--- src/rtl/rv_rf_wport_ctrl.sv ---
// rv_rf_wport_ctrl: write-port controller for the uRV register file.
//
// Shares the single register-file write port between writeback and one
// long-latency requester. It also tracks the destinations still owed by that
// requester, so decode can stall on hazards.
//
// Optional feature macro: URV_RF_CLEAR_ON_RESET_EN.
// When it is defined, an INIT state clears x1..x31 after reset. When it is
// undefined, reset goes straight to RUN and busy_o is tied low.
//
// Handshake: a long-latency result is accepted on a cycle where
// m_valid_i & m_ready_o. The producer must hold m_rd_i/m_value_i stable while
// m_valid_i is high and m_ready_o is low. Writeback is not handshaked in the
// same way: when w_stall_o is high, the core re-presents the same writeback
// on the next cycle.
module rv_rf_wport_ctrl #(
  parameter int STARVE_LIMIT = 4
) (
  input  logic        clk_i,
  input  logic        rst_i,
  input  logic [4:0]  w_rd_i,
  input  logic [31:0] w_rd_value_i,
  input  logic        w_rd_store_i,
  output logic        w_stall_o,
  input  logic        m_valid_i,
  input  logic [4:0]  m_rd_i,
  input  logic [31:0] m_value_i,
  output logic        m_ready_o,
  input  logic        iss_i,
  input  logic [4:0]  iss_rd_i,
  input  logic [4:0]  d_rs1_i,
  input  logic [4:0]  d_rs2_i,
  input  logic [4:0]  d_rd_i,
  output logic        d_hazard_o,
  output logic [4:0]  rf_rd_o,
  output logic [31:0] rf_rd_value_o,
  output logic        rf_rd_store_o,
  output logic        busy_o
);

  localparam logic [3:0] LIMIT   = 4'(STARVE_LIMIT);
  localparam logic [3:0] AGE_MAX = 4'd15;

  // One-hot mask of a register in pend[31:1] layout. x0 maps to an empty mask.
  function automatic logic [31:1] rd_bit(input logic [4:0] rd);
    return 31'((32'd1 << rd) >> 1);
  endfunction

`ifdef URV_RF_CLEAR_ON_RESET_EN
  typedef enum logic {ST_INIT, ST_RUN} state_e;

  state_e     state_q, state_d;
  logic [4:0] idx_q, idx_d;

  // Clear-sequence state register. Reset always restarts the clear at x1.
  always_ff @(posedge clk_i) begin
    if (rst_i) begin
      state_q <= ST_INIT;
      idx_q   <= 5'd1;
    end else begin
      state_q <= state_d;
      idx_q   <= idx_d;
    end
  end

  // Walk idx through 1..31, then leave INIT after x31 has been written.
  always_comb begin
    state_d = state_q;
    idx_d   = idx_q;
    if (state_q == ST_INIT) begin
      idx_d = idx_q + 5'd1;
      if (idx_q == 5'd31) begin
        state_d = ST_RUN;
      end
    end
  end
`endif

  logic        buf_v_q, buf_v_d;
  logic [4:0]  buf_rd_q, buf_rd_d;
  logic [31:0] buf_val_q, buf_val_d;
  logic [3:0]  age_q, age_d;
  logic [31:1] pend_q, pend_d;

  logic        wreq;
  logic        force_buf;
  logic        drain;

  // Buffer and scoreboard state. Reset drops any buffered result.
  always_ff @(posedge clk_i) begin
    if (rst_i) begin
      buf_v_q   <= 1'b0;
      buf_rd_q  <= 5'd0;
      buf_val_q <= 32'd0;
      age_q     <= 4'd0;
      pend_q    <= '0;
    end else begin
      buf_v_q   <= buf_v_d;
      buf_rd_q  <= buf_rd_d;
      buf_val_q <= buf_val_d;
      age_q     <= age_d;
      pend_q    <= pend_d;
    end
  end

  // Port arbitration, buffer update and hazard detection.
  always_comb begin
    w_stall_o     = 1'b0;
    m_ready_o     = 1'b0;
    d_hazard_o    = 1'b0;
    rf_rd_o       = 5'd0;
    rf_rd_value_o = 32'd0;
    rf_rd_store_o = 1'b0;
    busy_o        = 1'b0;
    buf_v_d       = buf_v_q;
    buf_rd_d      = buf_rd_q;
    buf_val_d     = buf_val_q;
    age_d         = age_q;
    pend_d        = pend_q;
    drain         = 1'b0;
    wreq          = w_rd_store_i & (w_rd_i != 5'd0);
    force_buf     = buf_v_q & (age_q >= LIMIT);

    if (rst_i) begin
      // All outputs stay at their quiet defaults while reset is held.
    end
`ifdef URV_RF_CLEAR_ON_RESET_EN
    else if (state_q == ST_INIT) begin
      busy_o        = 1'b1;
      w_stall_o     = 1'b1;
      d_hazard_o    = 1'b1;
      rf_rd_o       = idx_q;
      rf_rd_store_o = 1'b1;
    end
`endif
    else begin
      m_ready_o  = ~buf_v_q;
      // A register being drained this cycle still reads as pending.
      d_hazard_o = |(pend_q & (rd_bit(d_rs1_i) | rd_bit(d_rs2_i) | rd_bit(d_rd_i)));

      if (force_buf) begin
        // The buffered result has waited long enough, so it takes the port.
        drain     = 1'b1;
        w_stall_o = wreq;
      end else if (wreq) begin
        rf_rd_o       = w_rd_i;
        rf_rd_value_o = w_rd_value_i;
        rf_rd_store_o = 1'b1;
        if (buf_v_q && (age_q != AGE_MAX)) begin
          age_d = age_q + 4'd1;
        end
      end else if (buf_v_q) begin
        drain = 1'b1;
      end

      if (drain) begin
        // A result addressed to x0 is dropped here without a write.
        rf_rd_o       = buf_rd_q;
        rf_rd_value_o = buf_val_q;
        rf_rd_store_o = (buf_rd_q != 5'd0);
        buf_v_d       = 1'b0;
        pend_d        = pend_d & ~rd_bit(buf_rd_q);
      end

      // Accept only into an empty buffer. The drain cycle cannot also accept.
      if (m_valid_i && !buf_v_q) begin
        buf_v_d   = 1'b1;
        buf_rd_d  = m_rd_i;
        buf_val_d = m_value_i;
        age_d     = 4'd0;
      end
    end

    // The issue-side set is applied after the drain clear, so it wins a collision.
    if (!rst_i && iss_i) begin
      pend_d = pend_d | rd_bit(iss_rd_i);
    end
  end

endmodule

--- config.mk ---
export PLATFORM = ihp-sg13g2
export DESIGN_NAME = rv_rf_wport_ctrl
export DESIGN_NICKNAME = d
export VERILOG_FILES = /design/src/rtl/rv_rf_wport_ctrl.sv
export SDC_FILE = /design/constraint.sdc
export NUM_CORES = 1
export LEC_CHECK = 0
export ABC_AREA = 1
export BUFFER_PORTS_ARGS = -buffer_cell sg13g2_buf_2
export CAP_MARGIN = 15
export CORE_UTILIZATION = 55
export DETAILED_ROUTE_END_ITERATION = 8
export PLACE_DENSITY = 0.91
export SLEW_MARGIN = 25
export SYNTH_ARGS = -nofsm -noshare
export SYNTH_HDL_FRONTEND = slang
export SYNTH_SLANG_ARGS = --single-unit
export TNS_END_PERCENT = 30
--- constraint.sdc ---
create_clock -name clk_i -period 1.4 [get_ports clk_i]
set_input_delay 0.21 -clock clk_i [delete_from_list [all_inputs] [get_ports clk_i]]
set_output_delay 0.21 -clock clk_i [all_outputs]
set_load 0.02 [all_outputs]
--- ihp-sg13g2_excerpts/config.mk ---
# Some lines of ihp-sg13g2/config.mk
# A value set with ?= is a default, which the design's own settings replace.
export DONT_USE_CELLS += \
sg13g2_lgcp_1 \
sg13g2_sighold \
sg13g2_slgcp_1 \
sg13g2_dfrbp_2
export CORE_MARGIN ?= 17.5
export PLACE_DENSITY ?= 0.65
export MIN_ROUTING_LAYER    ?= Metal2
export MAX_ROUTING_LAYER    ?= Metal5
--- ihp-sg13g2_excerpts/tech.lef ---
# Some lines of ihp-sg13g2/lef/sg13g2_tech.lef
LAYER Metal2
  TYPE ROUTING ;
  DIRECTION VERTICAL ;
  PITCH 0.48 ;
  WIDTH 0.20 ;
END Metal2
LAYER Metal3
  TYPE ROUTING ;
  DIRECTION HORIZONTAL ;
  PITCH 0.42 ;
  WIDTH 0.20 ;
END Metal3
LAYER Metal4
  TYPE ROUTING ;
  DIRECTION VERTICAL ;
  PITCH 0.48 ;
  WIDTH 0.20 ;
END Metal4
LAYER Metal5
  TYPE ROUTING ;
  DIRECTION HORIZONTAL ;
  PITCH 0.42 ;
  WIDTH 0.20 ;
END Metal5
# Some lines of ihp-sg13g2/lef/sg13g2_stdcell.lef
SITE CoreSite
  CLASS CORE ;
  SIZE 0.48 BY 3.78 ;
END CoreSite
--- ihp-sg13g2_excerpts/setRC.tcl ---
# Some lines of ihp-sg13g2/setRC.tcl
# Resistance in kohm and capacitance in pF, per um of wire. Final timing uses extracted values instead.
set_layer_rc -layer Metal2 -resistance 2.53519E-03 -capacitance 1.69121E-04
set_layer_rc -layer Metal3 -resistance 1.54329E-03 -capacitance 1.82832E-04
set_layer_rc -layer Metal4 -resistance 6.31424E-04 -capacitance 1.66454E-04
set_layer_rc -layer Metal5 -resistance 6.84051E-04 -capacitance 8.57431E-05
set_wire_rc -signal -resistance 2.07259E-03 -capacitance 1.73072E-04
set_wire_rc -clock -resistance 2.48603E-03 -capacitance 1.44812E-04
--- ihp-sg13g2_excerpts/cells.lib ---
/* Excerpt of the cell library that the flow read, with its values unchanged. It holds, for a
   selection of cell families, the type with the most total area after synthesis (run 1). Some cells
   of the worst setup path after layout (run 1) are included. Delay tables are given for some arcs
   of that path. Where several tables fit an arc's edges, the slowest sets its delay; tables that
   set no delay on this path are left out. Everything else is left out. */
/* ihp-sg13g2/lib/sg13g2_stdcell_typ_1p20V_25C.lib */
library (sg13g2_stdcell_typ_1p20V_25C) {
  delay_model : table_lookup;
  capacitive_load_unit (1,pf);
  leakage_power_unit : "1pW";
  time_unit : "1ns";
  voltage_unit : "1V";
  nom_temperature : 25;
  nom_voltage : 1.2;
  operating_conditions (sg13g2_stdcell_typ_1p20V_25C) {
    process : 1;
    temperature : 25;
    voltage : 1.2;
  }
  lu_table_template (TIMING_DELAY_7x7ds1) {
    variable_1 : input_net_transition;
    variable_2 : total_output_net_capacitance;
  }
  cell (sg13g2_a21oi_1) {
    area : 9.072;
    cell_leakage_power : 114.477;
    pin (Y) {
      direction : "output";
      function : "!((A1*A2)+B1)";
    }
    pin (A1) {
      direction : "input";
      capacitance : 0.00301392;
    }
    pin (A2) {
      direction : "input";
      capacitance : 0.00304949;
    }
    pin (B1) {
      direction : "input";
      capacitance : 0.00287829;
    }
  }
  cell (sg13g2_dfrbpq_1) {
    area : 48.9888;
    cell_leakage_power : 510.516;
    pin (Q) {
      direction : "output";
      function : "IQ";
    }
    pin (CLK) {
      direction : "input";
      capacitance : 0.00276968;
    }
    pin (D) {
      direction : "input";
      capacitance : 0.00141962;
    }
    pin (RESET_B) {
      direction : "input";
      capacitance : 0.00508666;
    }
    ff (IQ,IQN) {
      clear : "RESET_B'";
      clocked_on : "CLK";
      next_state : "D";
    }
  }
  cell (sg13g2_inv_2) {
    area : 7.2576;
    pin (Y) {
      direction : "output";
      function : "!(A)";
      timing () {
        related_pin : "A";
        timing_sense : negative_unate;
        timing_type : combinational;
        cell_rise (TIMING_DELAY_7x7ds1) {
          index_1 ("0.0186, 0.0966, 0.174, 0.3294, 0.6408, 1.263, 2.5074");
          index_2 ("0.001, 0.0468, 0.078, 0.1296, 0.216, 0.36, 0.6");
          values ( \
            "0.0178818, 0.0843021, 0.127549, 0.198992, 0.318416, 0.517816, 0.849262", \
            "0.0336635, 0.126716, 0.171697, 0.243441, 0.362913, 0.562381, 0.893961", \
            "0.0413265, 0.160105, 0.210484, 0.285225, 0.40538, 0.604393, 0.936297", \
            "0.0504743, 0.212087, 0.275556, 0.362528, 0.490817, 0.692684, 1.02415", \
            "0.0607632, 0.287058, 0.372857, 0.486796, 0.641531, 0.862875, 1.20346", \
            "0.0707555, 0.383972, 0.507, 0.661913, 0.86813, 1.14253, 1.5285", \
            "0.0768273, 0.504002, 0.678295, 0.903117, 1.18919, 1.56176, 2.05379" \
          );
        }
      }
    }
    pin (A) {
      direction : "input";
      capacitance : 0.00567488;
    }
  }
  cell (sg13g2_nand2_1) {
    area : 7.2576;
    cell_leakage_power : 81.2456;
    pin (Y) {
      direction : "output";
      function : "!(A*B)";
    }
    pin (A) {
      direction : "input";
      capacitance : 0.00288593;
    }
    pin (B) {
      direction : "input";
      capacitance : 0.00297812;
    }
  }
  cell (sg13g2_o21ai_1) {
    area : 9.072;
    cell_leakage_power : 126.64;
    pin (Y) {
      direction : "output";
      function : "!((A1+A2)*B1)";
      timing () {
        related_pin : "B1";
        timing_sense : negative_unate;
        timing_type : combinational;
        when : "(!A1 * A2)";
        cell_rise (TIMING_DELAY_7x7ds1) {
          index_1 ("0.0186, 0.0966, 0.174, 0.3294, 0.6408, 1.263, 2.5074");
          index_2 ("0.001, 0.0234, 0.039, 0.0648, 0.108, 0.18, 0.3");
          values ( \
            "0.0262113, 0.103863, 0.156151, 0.242507, 0.386914, 0.627693, 1.0289", \
            "0.049992, 0.147256, 0.200681, 0.287231, 0.43188, 0.672791, 1.0747", \
            "0.0625123, 0.18345, 0.241251, 0.329751, 0.474512, 0.715363, 1.11694", \
            "0.0802571, 0.241576, 0.311932, 0.411152, 0.56194, 0.803997, 1.20556", \
            "0.103777, 0.328262, 0.421662, 0.547293, 0.722422, 0.979961, 1.38616", \
            "0.13537, 0.446501, 0.576663, 0.744918, 0.972709, 1.28196, 1.72688", \
            "0.176977, 0.604649, 0.788552, 1.02673, 1.33513, 1.7471, 2.29607" \
          );
        }
      }
    }
    pin (A1) {
      direction : "input";
      capacitance : 0.00337155;
    }
    pin (A2) {
      direction : "input";
      capacitance : 0.0033406;
    }
    pin (B1) {
      direction : "input";
      capacitance : 0.00320963;
    }
  }
}
Cells and area after synthesis (run 1), for the excerpt's cell types.
Instances and area: dfrbpq_1 (number 73, area of all instances 3576.2 sq um); nand2_1 (number 136, area of all instances 987.0 sq um); o21ai_1 (number 106, area of all instances 961.6 sq um); a21oi_1 (number 73, area of all instances 662.3 sq um); inv_2 (number 6, area of all instances 43.5 sq um); other types (16) (number 311, area of all instances 2598.2 sq um); all cells (number 705, area of all instances 8828.9 sq um).

Slew, load and delay along the final worst setup path (run 1). Extracted parasitics: loads include the wires, and delays are computed at the effective capacitance, not at the whole load.

Path kind: register -> output. Clock arrival at the launching flip-flop: 0.3349 ns.

Arcs: dfrbpq_1 (pins CLK -> Q, edge in and out rise -> fall, input wire delay 0.0000 ns, input transition 0.0325 ns, fanout 1, output load 0.0077 pF, arc delay 0.1773 ns, arrival at the output 0.5121 ns); inv_2 (pins A -> Y, edge in and out fall -> rise, input wire delay 0.0001 ns, input transition 0.0325 ns, fanout 2, output load 0.0213 pF, arc delay 0.0520 ns, arrival at the output 0.5642 ns); a21oi_2 (pins A2 -> Y, edge in and out rise -> fall, input wire delay 0.0006 ns, input transition 0.0512 ns, fanout 2, output load 0.0134 pF, arc delay 0.0797 ns, arrival at the output 0.6444 ns); nor2_2 (pins A -> Y, edge in and out fall -> rise, input wire delay 0.0002 ns, input transition 0.0584 ns, fanout 2, output load 0.0190 pF, arc delay 0.1078 ns, arrival at the output 0.7524 ns); inv_2 (pins A -> Y, edge in and out rise -> fall, input wire delay 0.0003 ns, input transition 0.0982 ns, fanout 2, output load 0.0112 pF, arc delay 0.0529 ns, arrival at the output 0.8056 ns); nor2_2 (pins B -> Y, edge in and out fall -> rise, input wire delay 0.0001 ns, input transition 0.0355 ns, fanout 2, output load 0.0168 pF, arc delay 0.0857 ns, arrival at the output 0.8914 ns); buf_8 (pins A -> X, edge in and out rise -> rise, input wire delay 0.0002 ns, input transition 0.0877 ns, fanout 6, output load 0.0625 pF, arc delay 0.1130 ns, arrival at the output 1.0046 ns); buf_8 (pins A -> X, edge in and out rise -> rise, input wire delay 0.0013 ns, input transition 0.0452 ns, fanout 2, output load 0.0122 pF, arc delay 0.0731 ns, arrival at the output 1.0791 ns); nand2_2 (pins A -> Y, edge in and out rise -> fall, input wire delay 0.0002 ns, input transition 0.0208 ns, fanout 1, output load 0.0118 pF, arc delay 0.0521 ns, arrival at the output 1.1313 ns); o21ai_1 (pins B1 -> Y, edge in and out fall -> rise, input wire delay 0.0003 ns, input transition 0.0476 ns, fanout 1, output load 0.0124 pF, arc delay 0.0784 ns, arrival at the output 1.2100 ns); buf_2 (pins A -> X, edge in and out rise -> rise, input wire delay 0.0002 ns, input transition 0.1538 ns, fanout 1, output load 0.0302 pF, arc delay 0.1570 ns, arrival at the output 1.3672 ns).

Arrival: 1.3680 ns. Required time: 1.1900 ns. Slack: -0.1780 ns.

==> results of run 1 <==
## cell usage after synthesis, drive strengths merged (2+ instances only)
cell type / number / area share (%)
a21oi: 74 / 7.7
and2: 2 / 0.21
buf: 49 / 4.8
dfrbpq: 73 / 41
inv: 68 / 4.3
nand2: 139 / 12
nand3: 100 / 10
nand4: 28 / 3.5
nor2: 36 / 3.1
nor3: 27 / 2.9
o21ai: 106 / 11
## worst paths after layout
path	from	cells past startpoint	end
worst max-delay path	age_q[2]$_SDFFE_PP0P_	10	rf_rd_o[3]
worst min-delay path	m_value_i[30]	3	buf_val_q[30]$_SDFFE_PP0P_
worst max register to register	age_q[2]$_SDFFE_PP0P_	9	pend_q[20]$_SDFF_PP0_
worst min register to register	buf_val_q[22]$_SDFFE_PP0P_	2	buf_val_q[22]$_SDFFE_PP0P_
## power breakdown
group	switching, uW	total (uW)	internal (uW)
Combinational	456	718	261
Sequential	25.4	2960	2930
Clock	575	1450	876
## through the flow
| step | cell area [um2] | worst slack [ns] | TNS (ns) | instances |
|---|---|---|---|---|
| 5_1_grt | 11860 | -0.2835 | -8.597 | 995 |
| 3_3_place_gp | 10920 | -0.01892 | -0.01892 | 958 |
| 6_report | 11860 | -0.1780 | -4.670 | 995 |
| 2_1_floorplan | 9351 | 0.1977 | 0 | 777 |
| 4_1_cts | 11730 | -0.1320 | -4.038 | 996 |
| 3_5_place_dp | 10920 | -0.03838 | -0.1327 | 958 |
## flip-flops by register name, indices dropped and copies added, names as in the netlist
signal and flops:
buf_val_q 32, pend_q 31, buf_rd_q 5, age_q 4, buf_v_q 1
## critical path, stage by stage (launching register included)
cell and delay, ns:
dfrbpq_1 0.18, inv_2 0.05, a21oi_2 0.08, nor2_2 0.11
inv_2 0.05, nor2_2 0.09, buf_8 0.11, buf_8 0.07
nand2_2 0.05, o21ai_1 0.08, buf_2 0.16
## logic make-up after synthesis
logic type / after synthesis / synth area share, %
DFF: 73 / 40.51
AOI/OAI and AO/OA: 180 / 18.56
other: 2 / 0.1644
and+or+nand+nor: 333 / 31.67
buffers and inverters: 117 / 9.104
## final cells by class
type,instances,area (um2),share of cell area (%)
Sequential cell,73,3580,30.19
Clock inverter,7,38.10,0.3213
Clock buffer,17,391.9,3.305
Timing Repair Buffer,243,2380,20.08
Multi-Input combinational cell,513,4527,38.18
Tie cell,74,537.1,4.529
Inverter,68,402.8,3.397
## per-layer routing
| metal | track usage (%) | part of all wire [%] | up-vias |
|---|---|---|---|
| Metal1 | - | - | 2958 |
| Metal2 | 33.31 | 46 | 2853 |
| Metal3 | 18.80 | 41 | 490 |
| Metal4 | 0.7294 | 13 | 9 |
| Metal5 | 0 | 0.33 | - |
## repair_timing
| action | CTS | global route |
|---|---|---|
| hold buffers | 0 | 0 |
| gates resized for setup | 49 | 23 |
| setup buffers | 14 | 2 |
| gates cloned | 0 | 0 |
| endpoints found under the setup margin | 38 | 41 |
| pin swaps | 6 | 9 |
## layout by cell type, fill, tap and decap left out, types with 6 or more instances in the layout
| master | n |
|---|---|
| nor2_2 | 9 |
| o21ai_1 | 106 |
| dfrbpq_1 | 71 |
| nor2_1 | 27 |
| nand3_1 | 100 |
| nor3_2 | 6 |
| buf_1 | 66 |
| buf_2 | 159 |
| inv_1 | 63 |
| buf_8 | 31 |
| nand4_1 | 28 |
| a21oi_1 | 72 |
| nor3_1 | 21 |
| tiehi | 73 |
| inv_2 | 9 |
| nand2_2 | 14 |
| nand2_1 | 125 |
==> reports/metrics.yaml, run 1 <==
drt_iter0_drc: 636
yosys_warnings: 1
setup-violations-final: 39
io_pins: 141
fin_crit_sh_pct: 112.7
nWellTaps: 0
diodes: 0
areaGrowthSynthToFinish_pct: 34.30
wl_metal4_um: 3271
cp-start-kind: "register"
ys_types: 21
antenna_left: 0
grt_max_degree: 17
drive_gt1_share_pct: 24.02
fin_nets: 1089
wl_metal3_um: 10520
gp_congestion: 0.6008
vdd_drop_max_mv: 9.271
tightest_slew_ns: 0.3550
seq_area_frac_synth_pct: 40.51
finalWorstPathRequiredPeriod_ns: 1.578
place_hpwl_um: 18060
worstPathRequired_ns: 1.19
synth_area_mm2: 0.008829
io_buffers: 139
cts_buffers: 17
power_uw: 5125
cp_max_fo: 6
hold_ws_ns: 0.07731
overflow: 0
clk_pin_slew_ns: 0.03
crit_arrival_ns: 1.37
grt_setup_unrepaired: "true"
grt_pass1_vias: 5813
finalHoldViolations: 0
rrSetupSlack_ns: 0.11
wirelength_metal2_um: 12060
cts.path.max_buffers: 2
fill_cells: 681
hp-class: "in2reg"
crit_type: "reg2out"
drt-total-wl_um: 25940
grt_usage_pct: 12.77
cts_tree: "done"
die_area_mm2: 0.02615
placementRows: 33
syn_avg_cell_area_um2: 12.52
utilization_pct: 75.30
initial_core_util_pct: 56.07
violations: "max-fanout violations, negative setup slack"
synthFlopType: "dfrbpq_1"
clock.fmax_mhz: 633.7
worst_slack_ns: -0.1780
final_max_slew_viol_count: 0
drc_errors: 0
die_h_um: 161.7
h-tree-depth: 4
skew_ns: 0.005634
die-width_um: 161.7
syn_inst: 705
ys_seq_elements: 73
firstDrtPassIters: 4
cap_violations: 0
grt_pass1_wl_um: 37790
powerDensity_mw_per_mm2: 432.2
wl_per_cell_um: 26.07
antenna_found_initial: 1
clk_latency_ns: 0.34
status: "finished, violations left"
vias_per_cell: 6.342
p_leak_uw: 0.3304
drv_fanout: 1
vias: 6310
core_mm2: 0.01575
end_kind: "primary output"
clock_sinks: 73
relSlewSlack_pct: 85.84
cts_root_buf: "buf_4"
Power figures use the tool's default switching activity.
==> run 2: changes to the inputs <==
--- a/config.mk
+++ b/config.mk
@@ -8,6 +8,7 @@
 export ABC_AREA = 1
 export BUFFER_PORTS_ARGS = -buffer_cell sg13g2_buf_2
 export CAP_MARGIN = 15
+export CORE_ASPECT_RATIO = 1.1
 export CORE_UTILIZATION = 55
 export DETAILED_ROUTE_END_ITERATION = 8
 export PLACE_DENSITY = 0.91
==> reports/metrics.yaml, run 2 (same netlist as run 1, synthesis figures left out) <==
status: "finished, violations left"  # unchanged
violations: "max-fanout violations, negative setup slack"  # unchanged
utilization_pct: 76.10  # was 75.30%
hp-class: "in2reg"  # unchanged
die_area_mm2: 0.02616  # was 0.02615 mm2
nWellTaps: 0  # unchanged
clock_sinks: 73  # unchanged
io_pins: 141  # unchanged
powerDensity_mw_per_mm2: 431.2  # was 432.2 mW/mm2
clk_pin_slew_ns: 0.04  # was 0.03 ns
post-route-cell-area_mm2: 0.01178  # was 0.01186 mm2
drc_errors: 0  # unchanged
cap_violations: 0  # unchanged
diodes: 0  # unchanged
cts_root_buf: "buf_4"  # unchanged
end_kind: "primary output"  # unchanged
finalWorstPathRequiredPeriod_ns: 1.534  # was 1.578 ns
finalHoldViolations: 0  # unchanged
mostFrequentLayoutCell: "buf_2"  # unchanged
fin_nets: 1102  # was 1089
internal_power_uw: 4054  # was 4067 uW
dp.cells: 968  # was 958
vias: 6077  # was 6310
cts.path.max_buffers: 2  # unchanged
die_h_um: 167.9  # was 161.7 um
grt_pass1_wl_um: 36630  # was 37790 um
largestRegisters: "buf_val_q (32), pend_q (31), buf_rd_q (5)"  # unchanged
drive_gt1_share_pct: 21.83  # was 24.02%
clk_latency_ns: 0.34  # about the same
tightest_slew_ns: 0.3411  # was 0.3550 ns
drt-total-wl_um: 24010  # was 25940 um
clock.fmax_mhz: 651.9  # was 633.7 MHz
vias_per_cell: 6.029  # was 6.342
cp-start-kind: "register"  # unchanged
top_register: "buf_val_q"  # unchanged
fin_crit_sh_pct: 109.6  # was 112.7%
dpl_cell_area_mm2: 0.01099  # was 0.01092 mm2
p_leak_uw: 0.3102  # was 0.3304 uW
final_max_slew_viol_count: 0  # unchanged
relSlewSlack_pct: 86.40  # was 85.84%
skew_ns: 0.008222  # was 0.005634 ns
antenna_found_initial: 0  # was 1
areaGrowthSynthToFinish_pct: 33.46  # was 34.30%
initial_core_util_pct: 57.02  # was 56.07%
power_switching_uw: 1026  # was 1057 uW
firstDrtPassIters: 5  # was 4
vdd_drop_max_mv: 8.690  # was 9.271 mV
placementRows: 34  # was 33
drv_fanout: 1  # unchanged
io_buffers: 139  # unchanged
setup-violations-final: 39  # unchanged
drt_iter0_drc: 616  # was 636
fin_cells: 1008  # was 995
overflow: 0  # unchanged
cts_tree: "done"  # unchanged
clockPowerShare_pct: 28.5  # was 28.3%
grt_usage_pct: 12.24  # was 12.77%
die-width_um: 155.8  # was 161.7 um
core_mm2: 0.01548  # was 0.01575 mm2
grt_setup_unrepaired: "true"  # unchanged
h-tree-depth: 4  # unchanged
swShare_pct: 20.20  # was 20.63%
cp_max_fo: 8  # was 6
p_comb_share_pct: 13.4  # was 14.0%
grt_max_degree: 17  # unchanged
largest_reg_flops: 32  # unchanged
cts_buffers: 17  # unchanged
gp_congestion: 0.5994  # was 0.6008
place_hpwl_um: 18100  # was 18060 um
crit_arrival_ns: 1.32  # was 1.37 ns
antenna_left: 0  # unchanged
hold_depth: 3  # unchanged
worstPathRequired_ns: 1.19  # about the same
grt_pass1_vias: 5556  # was 5813
worst_slack_ns: -0.1340  # was -0.1780 ns
seq_power_share_pct: 58.1  # was 57.7%
power_uw: 5081  # was 5125 uW
rr_worst_depth: 14  # was 9
wl_per_cell_um: 23.82  # was 26.07 um
crit_type: "reg2out"  # unchanged
final_cell_mix: "buf_2 (158), nand2_1 (132), o21ai_1 (106)"  # was buf_2 (159), nand2_1 (125), o21ai_1 (106)
## run 2: worst max-delay path: stages, from the launching register on
cell	delay, ns
dfrbpq_1	0.19
inv_2	0.04
a21oi_2	0.07
nor2_2	0.06
nor3_2	0.16
inv_4	0.12
buf_8	0.11
o21ai_1	0.10
buf_2	0.13
## run 2: cell type report
class	count	area [um2]
clock buffer	17	391.9
clock inverter	7	38.10
fill	683	3701
inverter	68	391.9
multi-input combinational	513	4503
sequential	73	3578
tie	74	537.1
timing repair buffer	256	2342
## run 2: path summary, 6_finish.rpt
path                                                 start                         end  slack (ns)
worst max-delay path                 age_q[3]$_SDFFE_PP0P_           rf_rd_value_o[11]       -0.13
worst min-delay path                         m_value_i[10]  buf_val_q[10]$_SDFFE_PP0P_        0.07
worst max register to register       age_q[3]$_SDFFE_PP0P_       age_q[2]$_SDFFE_PP0P_        0.05
worst min register to register  buf_val_q[24]$_SDFFE_PP0P_  buf_val_q[24]$_SDFFE_PP0P_        0.30
## run 2: power groups by stage
stage	combinational [uW]	clock, uW	sequential (uW)
6_report	680	1450	2950
4_1_cts	645	1450	2950
3_5_place_dp	612	0	2980
2_1_floorplan	351	0	2970
3_3_place_gp	602	0	2980
5_1_grt	744	1550	2960
## run 2: stage by stage
stage | hold WS (ns) | setup TNS [ns] | worst slack (ns)
final | 0.07138 | -4.317 | -0.1340
after global routing | 0.04405 | -8.766 | -0.2667
after CTS | 0.05973 | -2.522 | -0.08996
after detailed placement | 0.2872 | -0.03828 | -0.03828
after global placement | 0.2774 | -0.03305 | -0.03305
after floorplan | 0.2664 | 0 | 0.1977
## run 2: metal layers
layer | up-vias | global-route usage (%) | routed length, um
Metal1 | 2986 | - | -
Metal2 | 2708 | 32.44 | 11780
Metal3 | 379 | 17.62 | 9932
Metal4 | 4 | 0.4956 | 2243
Metal5 | - | 0 | 49
## run 2: repair_timing
action	in CTS	in global routing
resized for setup	37	9
pin swaps	5	6
setup buffers	14	2
endpoints found under the setup margin	39	41
hold buffers	0	0
hold endpoints to repair	0	0
==> run 3: changes to the inputs <==
--- a/config.mk
+++ b/config.mk
@@ -8,8 +8,10 @@
 export ABC_AREA = 1
 export BUFFER_PORTS_ARGS = -buffer_cell sg13g2_buf_2
 export CAP_MARGIN = 15
+export CELL_PAD_IN_SITES_DETAIL_PLACEMENT = 0
+export CELL_PAD_IN_SITES_GLOBAL_PLACEMENT = 1
 export CORE_ASPECT_RATIO = 1.1
-export CORE_UTILIZATION = 55
+export CORE_UTILIZATION = 41
 export DETAILED_ROUTE_END_ITERATION = 8
 export PLACE_DENSITY = 0.91
 export SLEW_MARGIN = 25
==> constraint.sdc (replaced) <==
create_clock -name clk_i -period 1.4 [get_ports clk_i]
set_input_delay 0.07 -clock clk_i [delete_from_list [all_inputs] [get_ports clk_i]]
set_output_delay 0.07 -clock clk_i [all_outputs]
set_load 0.02 [all_outputs]
==> reports/metrics.yaml, run 3 (same netlist as run 1, synthesis figures left out) <==
status: "finished, violations left"  # unchanged
violations: "max-fanout violations"  # was max-fanout violations, negative setup slack
drive_gt1_share_pct: 19.29  # was 21.83%
die_h_um: 188.9  # was 167.9 um
grt_pass1_wl_um: 35910  # was 36630 um
place_hpwl_um: 18680  # was 18100 um
finalWorstPathRequiredPeriod_ns: 1.324  # was 1.534 ns
gp_congestion: 0.6139  # was 0.5994
clk_pin_slew_ns: 0.03  # was 0.04 ns
mostFrequentLayoutCell: "buf_2"  # unchanged
antenna_left: 0  # unchanged
vias_per_cell: 5.629  # was 6.029
cts.path.max_buffers: 2  # unchanged
finalHoldViolations: 0  # unchanged
die_area_mm2: 0.03304  # was 0.02616 mm2
drv_fanout: 1  # unchanged
h-tree-depth: 4  # unchanged
utilization_pct: 58.73  # was 76.10%
worstHoldStart: "m_valid_i"  # was m_value_i[10]
io_pins: 141  # unchanged
final_max_slew_viol_count: 0  # unchanged
skew_ns: 0.006948  # was 0.008222 ns
clockPowerShare_pct: 39.7  # was 28.5%
diodes: 0  # unchanged
powerDensity_mw_per_mm2: 490.8  # was 431.2 mW/mm2
seq_power_share_pct: 48.7  # was 58.1%
clock.fmax_mhz: 755.0  # was 651.9 MHz
antenna_found_initial: 0  # unchanged
clk_latency_ns: 0.29  # was 0.34 ns
final_cell_mix: "buf_2 (147), nand2_1 (133), o21ai_1 (106)"  # was buf_2 (158), nand2_1 (132), o21ai_1 (106)
relSlewSlack_pct: 86.36  # was 86.40%
worst_slack_ns: 0.07552  # was -0.1340 ns
p_leak_uw: 0.6111  # was 0.3102 uW
drt_iter0_drc: 380  # was 616
placementRows: 40  # was 34
grt_max_degree: 17  # unchanged
grt_pass1_vias: 5594  # was 5556
nWellTaps: 0  # unchanged
worstPathRequired_ns: 1.33  # was 1.19 ns
wl_metal4_um: 1300  # was 2243 um
core_mm2: 0.02105  # was 0.01548 mm2
wirelength_metal2_um: 11760  # was 11780 um
fin_nets: 1110  # was 1102
wl_per_cell_um: 23.02  # was 23.82 um
p_comb_share_pct: 11.6  # was 13.4%
drc_errors: 0  # unchanged
crit_type: "reg2out"  # unchanged
swShare_pct: 18.63  # was 20.20%
crit_arrival_ns: 1.25  # was 1.32 ns
cts_tree: "done"  # unchanged
cp-start-kind: "register"  # unchanged
die-width_um: 174.9  # was 155.8 um
grt_setup_unrepaired: "true"  # unchanged
clock_sinks: 73  # unchanged
largest_reg_flops: 32  # unchanged
end_kind: "primary output"  # unchanged
power_switching_uw: 1130  # was 1026 uW
top_register: "buf_val_q"  # unchanged
cap_violations: 0  # unchanged
firstDrtPassIters: 4  # was 5
cts_root_buf: "buf_8"  # was buf_4
areaGrowthSynthToFinish_pct: 40.01  # was 33.46%
vdd_drop_max_mv: 14.68  # was 8.690 mV
cts_buffers: 17  # unchanged
cp_max_fo: 5  # was 8
setup-violations-final: 0  # was 39
fin_crit_sh_pct: 94.61  # was 109.6%
initial_core_util_pct: 41.95  # was 57.02%
reg2reg_from: "buf_v_q$_SDFFE_PP0P_"  # was age_q[3]$_SDFFE_PP0P_
io_buffers: 139  # unchanged
wl_metal3_um: 10320  # was 9932 um
tightest_slew_ns: 0.3420  # was 0.3411 ns
cp-startpoint: "age_q[2]$_SDFFE_PP0P_"  # was age_q[3]$_SDFFE_PP0P_
vias: 5719  # was 6077
internal_power_uw: 4936  # was 4054 uW
overflow: 0  # unchanged
hp-class: "in2reg"  # unchanged
largestRegisters: "buf_val_q (32), pend_q (31), buf_rd_q (5)"  # unchanged
preCtsSetupSlack_ns: 0.1547  # was -0.03828 ns
drt-total-wl_um: 23390  # was 24010 um
grt_usage_pct: 9.534  # was 12.24%
==> run 3: repair_timing <==
action / CTS / global route
pin swaps: 1 / 5
hold buffers: 38 / 0
setup buffers: 3 / 6
hold endpoints to repair: 39 / 0
endpoints found under the setup margin: 35 / 37
resized for setup: 9 / 21
==> run 3: metrics by stage <==
| step | hold WS (ns) | setup TNS (ns) | std cells | total power (uW) | instance area [um2] |
|---|---|---|---|---|---|
| final | 0.03700 | 0 | 1016 | 6067 | 12360 |
| after global routing | 0.02687 | -0.6784 | 1016 | 6277 | 12360 |
| after CTS | 0.02521 | 0 | 1010 | 6092 | 12230 |
| after detailed placement | 0.2778 | 0 | 945 | 3576 | 10760 |
| after global placement | 0.2780 | 0 | 945 | 3571 | 10760 |
| after floorplan | 0.2106 | 0 | 777 | 3319 | 9351 |
==> run 3: worst paths after layout <==
kind	end	slack [ns]	cells past startpoint
worst max-delay path	rf_rd_value_o[13]	0.08	10
worst max register to register	pend_q[10]$_SDFF_PP0_	0.14	10
worst min register to register	buf_val_q[30]$_SDFFE_PP0P_	0.29	2
worst min-delay path	buf_v_q$_SDFFE_PP0P_	0.04	3
==> run 3: final cells by class <==
| class | instances | area, um2 |
|---|---|---|
| clock buffers | 17 | 749.3 |
| multi-input cells | 513 | 4449 |
| clock inverters | 7 | 38.10 |
| inverters | 68 | 395.5 |
| repair buffers | 264 | 2615 |
| tie cells | 74 | 537.1 |
| flip-flops and latches | 73 | 3578 |
| fillers | 1210 | 8686 |
==> run 3: per-layer routing <==
layer | share of wire (%) | GRT usage (%)
Metal5 | 0.047 | 0
Metal4 | 5.6 | 0.3683
Metal3 | 44 | 14.68
Metal2 | 50 | 24.18
==> run 3: power groups by stage <==
stage	combinational [uW]	sequential, uW	clock (uW)
final	702	2960	2410
after global routing	771	2960	2550
after CTS	676	2950	2460
after detailed placement	598	2980	0
after global placement	596	2970	0
after floorplan	351	2970	0
==> run 3: critical path, cell delays in order, from the launching register on <==
cell	delay (ns)
dfrbpq_1	0.17
inv_2	0.04
a21oi_2	0.07
nor2_2	0.08
inv_2	0.05
nor2_2	0.12
buf_8	0.11
buf_2	0.08
nand2_1	0.06
o21ai_1	0.05
buf_2	0.12
